--- src/rtl/integral_image_builder.sv ---
// Streaming integral-image generator for one 160x120 frame of 4-bit pixels.
// Two-stage pipeline: row accumulation, then add the previous row's integral from a line buffer.
module integral_image_builder #(
    parameter int II_WIDTH    = 160,
    parameter int II_HEIGHT   = 120,
    parameter int PIXEL_WIDTH = 4,
    parameter int DATA_WIDTH  = 21,
    parameter int ADDR_WIDTH  = 15
) (
    input  logic                   clk,
    input  logic                   rst,
    input  logic                   frame_start,
    input  logic                   pixel_valid,
    input  logic [PIXEL_WIDTH-1:0] pixel_in,
    output logic                   wr_en,
    output logic [ADDR_WIDTH-1:0]  wr_addr,
    output logic [DATA_WIDTH-1:0]  wr_data,
    output logic                   frame_done,
    output logic                   frame_ready
);

    localparam int XW     = $clog2(II_WIDTH);
    localparam int YW     = $clog2(II_HEIGHT);
    localparam int STAGES = 2;

    typedef enum logic {IDLE, FILL} state_t;

    state_t                 state, state_nxt;
    logic [XW-1:0]          x, cur_x, s1_x;
    logic [YW-1:0]          y, cur_y, s1_y;
    logic [ADDR_WIDTH-1:0]  addr, cur_addr, s1_addr;
    logic [DATA_WIDTH-1:0]  rowsum, lb_rd, ii_val;
    logic [STAGES:1]        vld_pipe;
    logic                   s1_last;
    logic                   accept, x_last, y_last, px_last, commit;

    logic [DATA_WIDTH-1:0]  lb [II_WIDTH];

    // frame_start forces the current coordinate to (0,0) so a same-cycle pixel opens the new frame
    always_comb begin
        accept   = pixel_valid & (frame_start | (state == FILL));
        cur_x    = frame_start ? '0 : x;
        cur_y    = frame_start ? '0 : y;
        cur_addr = frame_start ? '0 : addr;
        x_last   = (cur_x == XW'(II_WIDTH - 1));
        y_last   = (cur_y == YW'(II_HEIGHT - 1));
        px_last  = x_last & y_last;
    end

    always_comb begin
        state_nxt = state;
        if (frame_start)
            state_nxt = FILL;
        if (accept && px_last)
            state_nxt = IDLE;
    end

    always_ff @(posedge clk or negedge rst) begin
        if (!rst)
            state <= IDLE;
        else
            state <= state_nxt;
    end

    // Stage 1: coordinate counters and row accumulation
    always_ff @(posedge clk or negedge rst) begin
        if (!rst) begin
            x           <= '0;
            y           <= '0;
            addr        <= '0;
            rowsum      <= '0;
            s1_x        <= '0;
            s1_y        <= '0;
            s1_addr     <= '0;
            s1_last     <= 1'b0;
            vld_pipe[1] <= 1'b0;
        end else begin
            vld_pipe[1] <= accept;
            if (accept) begin
                x       <= x_last ? '0 : cur_x + 1'b1;
                y       <= x_last ? (y_last ? '0 : cur_y + 1'b1) : cur_y;
                addr    <= px_last ? '0 : cur_addr + 1'b1;
                rowsum  <= (cur_x == '0 ? '0 : rowsum) + DATA_WIDTH'(pixel_in);
                s1_x    <= cur_x;
                s1_y    <= cur_y;
                s1_addr <= cur_addr;
                s1_last <= px_last;
            end else if (frame_start) begin
                x      <= '0;
                y      <= '0;
                addr   <= '0;
                rowsum <= '0;
            end
        end
    end

    // Row 0 has no previous row, so the stale buffer contents are masked instead of cleared
    assign lb_rd  = lb[s1_x];
    assign ii_val = rowsum + ((s1_y == '0) ? '0 : lb_rd);
    // A stage-1 pixel of an aborted frame must not reach the buffer
    assign commit = vld_pipe[1] & ~frame_start;

    always_ff @(posedge clk) begin
        if (commit)
            lb[s1_x] <= ii_val;
    end

    // Stage 2: registered buffer write port
    always_ff @(posedge clk or negedge rst) begin
        if (!rst) begin
            vld_pipe[2] <= 1'b0;
            wr_addr     <= '0;
            wr_data     <= '0;
            frame_done  <= 1'b0;
            frame_ready <= 1'b0;
        end else begin
            vld_pipe[2] <= commit;
            frame_done  <= commit & s1_last;
            if (commit) begin
                wr_addr <= s1_addr;
                wr_data <= ii_val;
            end
            if (frame_start)
                frame_ready <= 1'b0;
            else if (commit && s1_last)
                frame_ready <= 1'b1;
        end
    end

    assign wr_en = vld_pipe[STAGES];

endmodule

--- config.mk ---
export PLATFORM = ihp-sg13g2
export DESIGN_NAME = integral_image_builder
export DESIGN_NICKNAME = d
export VERILOG_FILES = /design/src/rtl/integral_image_builder.sv
export SDC_FILE = /design/constraint.sdc
export NUM_CORES = 2
export LEC_CHECK = 0
export ABC_AREA = 0
export BUFFER_PORTS_ARGS = -buffer_cell sg13g2_buf_2
export CAP_MARGIN = 20
export CORE_MARGIN = 20
export CORE_UTILIZATION = 50
export DETAILED_ROUTE_END_ITERATION = 16
export PLACE_DENSITY = 0.68
export SLEW_MARGIN = 25
export SYNTH_ARGS = -nofsm -noshare
export SYNTH_HDL_FRONTEND = slang
export SYNTH_SLANG_ARGS = --single-unit
--- constraint.sdc ---
create_clock -name clk -period 4.8 [get_ports clk]
set_input_delay 0.24 -clock clk [delete_from_list [all_inputs] [get_ports clk]]
set_output_delay 0.24 -clock clk [all_outputs]
set_load 0.005 [all_outputs]
**Word level (Yosys, flattened, before mapping)**

Memory sizes are Yosys's and may differ from the RTL's.
Cells that the tools add are included.

- Mux-type cells: 20
- Reductions and logical operators: 7
- Add/subtract/negate cells: 5
- Equality and inequality tests: 2
- Bitwise gates (word level): 6

Operators by type and width:

| kind | number |
|---|---|
| 21-bit two-way mux | 4 |
| 15-bit two-way mux | 3 |
| 7-bit two-way mux | 4 |
| 8-bit two-way mux | 3 |
| 21-bit adder | 1 |
| 21-bit by 4-bit adder with 21-bit output | 1 |
| 15-bit by 1-bit adder with 15-bit output (second input constant) | 1 |
| 8-bit by 1-bit adder with 8-bit output (second input constant) | 1 |
| 8-bit == test (second input constant) | 1 |
| 8-bit zero test | 1 |
| 7-bit by 1-bit adder with 7-bit output (second input constant) | 1 |
| 7-bit == test (second input constant) | 1 |
| 7-bit zero test | 1 |
| 1-bit two-way mux | 6 |
| 2-bit nonzero test | 3 |
| 1-bit bitwise AND | 4 |
| 1-bit logical AND | 2 |
| 1-bit NOT | 1 |
| 1-bit bitwise OR | 1 |

- Memories: 1
- Flip-flop bits (word level): 123
- Bits of input ports: 8
- Bits in writable memories: 3,360

Memory list:

| name | words | bits a word | rd ports | clocked after Yosys merged registers in | write ports | RTL line | source |
|---|---|---|---|---|---|---|---|
| lb | 160 | 21 | 1 | 0 | 1 | 37 | `logic [DATA_WIDTH-1:0] lb [II_WIDTH];` |

**Logic depth before layout (Yosys ltp)**

- Depth in word-level cells: 5
- Depth in mapped cells: 31

**Worst setup path before layout**

OpenSTA, ideal clock, no wires.

- Path kind: reg-to-reg
- Start point: reg s1_x[0]
- End point: mem lb[35][19]
- Buffers on the path: 13
- Slack: 1,418 ps
- Arrival: 3,265 ps
- Stages on the path, launching flop included: 29
- Cell sequence: dfrbpq_1 buf_16 buf_16 buf_8 buf_8 buf_8 mux4_1 mux4_1 a221oi_1 a221oi_1 buf_2 a21o_1 a221oi_1 nor4_2 a21o_1 buf_4 a221oi_1 buf_2 nand2b_2 a221oi_1 buf_4 or3_1 buf_8 a221oi_1 nand3b_1 buf_8 buf_16 buf_16 mux2_1

- Word-level cells in the longest chain between the ends: 3

RTL lines:

| element | RTL line | source |
|---|---|---|
| start: declaration | 29 | `logic [XW-1:0] x, cur_x, s1_x;` |
| start signal: assignment | 84 | `s1_x <= cur_x;` |
| memory read 160 x 21 bit | - |  |
| 21-bit two-way mux | 99 | `assign ii_val = rowsum + ((s1_y == '0) ? '0 : lb_rd);` |
| 21-bit adder | 99 |  |
| end: declaration | 37 |  |

Parallel ways exist; a longest one is shown, timed or not.

**Final worst setup path**

- Start point: reg s1_x[3]
- End point: mem lb[53][18]

The elaborated chain is that of the path after synthesis.

==> flow_summary.json <==
{
  "path_max_fanout": 8,
  "cap_violations": 0,
  "nFillCells": 30440,
  "cts_buffers": 505,
  "clock_latency_ns": 0.54,
  "drv_fanout": 5,
  "synth_area_sq_um": 307500,
  "endpoint_kind": "flip-flop",
  "r2r_start": "s1_x[3]$_DFFE_PN0P_",
  "yosys.area_share.simple": 0.1204,
  "setup_slack_ns": 0.1450,
  "hold_path_depth": 3,
  "clockRootBuffer": "buf_16",
  "ys_types": 43,
  "fin_nets": 20090,
  "clock_sinks": 3483,
  "seq_area_frac_synth": 0.5549,
  "via_count": 128100,
  "tightest_slew_ns": 1.145,
  "fp.dieW_microns": 824.2,
  "timing.fmax_mhz": 214.8,
  "powerDensity_nw_per_um2": 187.8,
  "period_needed_ns": 4.655,
  "synth_warnings": 1,
  "avgViaCountPerCell": 6.374,
  "dieArea_sq_um": 679300,
  "synth_seq_cells": 3483,
  "tapcell.inserted": 0,
  "htree_levels": 6,
  "path_clk_slew_ns": 0.03,
  "r2r_cells": 23,
  "cts_tree": "done",
  "synth_top_area_cell": "dfrbpq_1",
  "dp_hpwl_microns": 557400,
  "gp_congestion": 0.5594,
  "routed_wl_microns": 714500,
  "syn_to_final_growth_pct": 17.08,
  "yosys-top-cells-count": "dfrbpq_1 (3,483), o21ai_1 (3,237), nand2_1 (3,203), buf_1 (1,276), mux4_1 (896)",
  "synth_comb_area_leader": "multiplexers",
  "power.leakage_uw": 17.87,
  "post-route-period-util": 0.9698,
  "placed_cell_area_sq_um": 336200,
  "whs_endpoint": "rowsum[2]$_DFFE_PN0P_",
  "synth_most_common_cell": "dfrbpq_1",
  "ant_nets": 0,
  "synth_top_area_share": 0.5549,
  "drc": 0,
  "drv_slew": 0,
  "synth_area_leaders": "dfrbpq_1 (55%), mux4_1 (11%), o21ai_1 (9.5%)",
  "antenna_found_initial": 10,
  "drtIter0Drc": 9125,
  "setup_viol": 0,
  "timing.rr.end": "lb[53][18]$_DFFE_PP_",
  "drt_pass1_iterations": 6,
  "synth_mux_area_frac": 0.1366,
  "grt_max_degree": 17,
  "gr-total-overflow": 0,
  "critPathRequiredTime_ns": 5.19,
  "syn_area_per_cell_sq_um": 20.16,
  "grt_usage": 0.1295,
  "outcome": "finished, violations left",
  "grt_pass1_vias": 126800,
  "startpoint_type": "flip-flop",
  "irDropWorstVdd_mv": 8.849,
  "finalInstanceArea_sq_um": 360000,
  "worstPathArrival_ns": 5.05,
  "synth_xor_area_frac": 0.003351,
  "min_from": "pixel_valid",
  "violations": "fanout limit",
  "ios": 47,
  "synth_compound_area_frac": 0.1145,
  "dp_slack_ns": -0.1936,
  "grt_pass1_wl_microns": 1022000,
  "rsz0062_at_grt": "no",
  "clk_path_buf_depth": 4,
  "seqCellArea_sq_um": 170600,
  "r2r_slack_ns": 0.15,
  "finalHoldViolCount": 0,
  "drt-wirelength-per-cell_microns": 35.56,
  "start_util": 0.5038,
  "fin_skew_ns": 0.02954,
  "syn_inst": 15250,
  "drive_above_1_share": 0.06138,
  "dp.cells": 19550,
  "core_area_sq_um": 610400,
  "hold_class": "in -> reg",
  "multiInputGateArea_sq_um": 115300,
  "worstSetupPathType": "reg -> reg",
  "io_buffer_count": 46,
  "slew_headroom": 0.5432,
  "rows": 206,
  "final_cells": 20090,
  "die_h_microns": 824.2,
  "synthFlopType": "dfrbpq_1"
}
[sequential cells by signal, indices dropped and copies added (netlist names)]
signal and flops:
y 7, frame_ready 1, s1_addr 15, lb 3360, vld_pipe 1, addr 15
x 8, wr_en 1, s1_x 8, s1_y 7, wr_data 21, rowsum 21
s1_last 1, wr_addr 15, frame_done 1, state 1
[placed cells by master, fill, tap and decap left out, types with 8 or more instances in the layout]
master and instances:
buf_4 149, a22oi_1 141, a21o_1 38, tiehi 3360, a21oi_1 66, nor4_1 25
buf_16 534, inv_1 24, and4_1 10, nand3_1 405, nand2b_1 110, and3_1 10
mux2_1 434, nand3b_1 8, nor2_1 310, a221oi_1 218, xor2_1 20, buf_1 2174
nand4_1 37, nand2_1 3202, mux4_1 896, buf_2 331, nor2_2 8, or2_1 13
dfrbpq_1 3481, xnor2_1 51, and2_1 32, nor3_1 514, nor2b_1 23, o21ai_1 3237
buf_8 180
[cell families (layout without fill, tap and decap cells)]
family	after synthesis	in the layout
mux	1330	1330
buf+inv	1922	3402
simple gates	4737	4737
xor+xnor	71	71
compound gates	3706	3706
flops	3483	3483
other cells	1	3365
[per-stage QoR]
step           utilization  hold slack [ns]  power, uW  setup TNS (ns)
6_report            0.5899           0.2350      67620               0
5_1_grt             0.5898          0.06199      68710               0
4_1_cts             0.5895          0.03491      67480               0
3_5_place_dp        0.5508           0.2735      43490          -21.41
3_3_place_gp        0.5508           0.2688      43480          -16.81
2_1_floorplan            -           0.2603      43050               0
[where the power goes]
part	switching, uW	internal (uW)
clock network	8700	15600
registers	37.4	39400
logic	1650	2140
total	10400	57200
[per-layer routing]
layer	vias to the layer above	track usage	wire length [microns]
Metal4	269	0.01008	42200
Metal1	63720	-	-
Metal2	59850	0.2949	342100
Metal3	4256	0.2173	324800
Metal5	-	0.002504	5470
[how the worst max path moves through the flow]
stage,startpoint,endpoint,depth (start not counted)
after floorplan,s1_x[0]$_DFFE_PN0P_,lb[35][19]$_DFFE_PP_,28
after global placement,s1_x[4]$_DFFE_PN0P_,wr_data[19]$_DFFE_PN0P_,22
after detailed placement,s1_x[4]$_DFFE_PN0P_,wr_data[19]$_DFFE_PN0P_,22
after CTS,s1_x[1]$_DFFE_PN0P_,lb[136][20]$_DFFE_PP_,26
after global routing,s1_x[5]$_DFFE_PN0P_,lb[36][19]$_DFFE_PP_,25
final,s1_x[3]$_DFFE_PN0P_,lb[53][18]$_DFFE_PP_,23
[worst max-delay path, stage by stage, from the launching register on]
cell	delay (ns)
dfrbpq_1	0.24
buf_1	0.24
inv_2	0.15
buf_1	0.29
nand3_1	0.37
nor4_1	0.48
a221oi_1	0.14
nand4_1	0.13
o21ai_1	0.14
nor3_1	0.14
or4_1	0.15
buf_1	0.08
nand2_1	0.06
a221oi_1	0.25
a221oi_1	0.19
nand2b_2	0.16
a221oi_1	0.18
or3_1	0.18
nand2_1	0.09
xnor2_1	0.23
buf_4	0.22
buf_4	0.16
buf_1	0.13
o21ai_1	0.09
[area by class of cell]
| class | count | area share |
|---|---|---|
| Sequential cell | 3483 | 0.4739 |
| Multi-Input combinational cell | 9844 | 0.3203 |
| Timing Repair Buffer | 2856 | 0.07225 |
| Tie cell | 3360 | 0.06773 |
| Clock buffer | 518 | 0.06526 |
| Inverter | 28 | 0.0004838 |
| Antenna cell | 5 | 0.00007559 |
[repair_timing]
item | in CTS | in global routing
pin swaps | 1 | 14
resized for setup | 0 | 31
setup buffers | 3 | 9
endpoints found under the setup margin | 186 | 837
hold endpoints to repair | 15 | 0
hold buffers | 6 | 0
(Power assumes the default switching activity.)
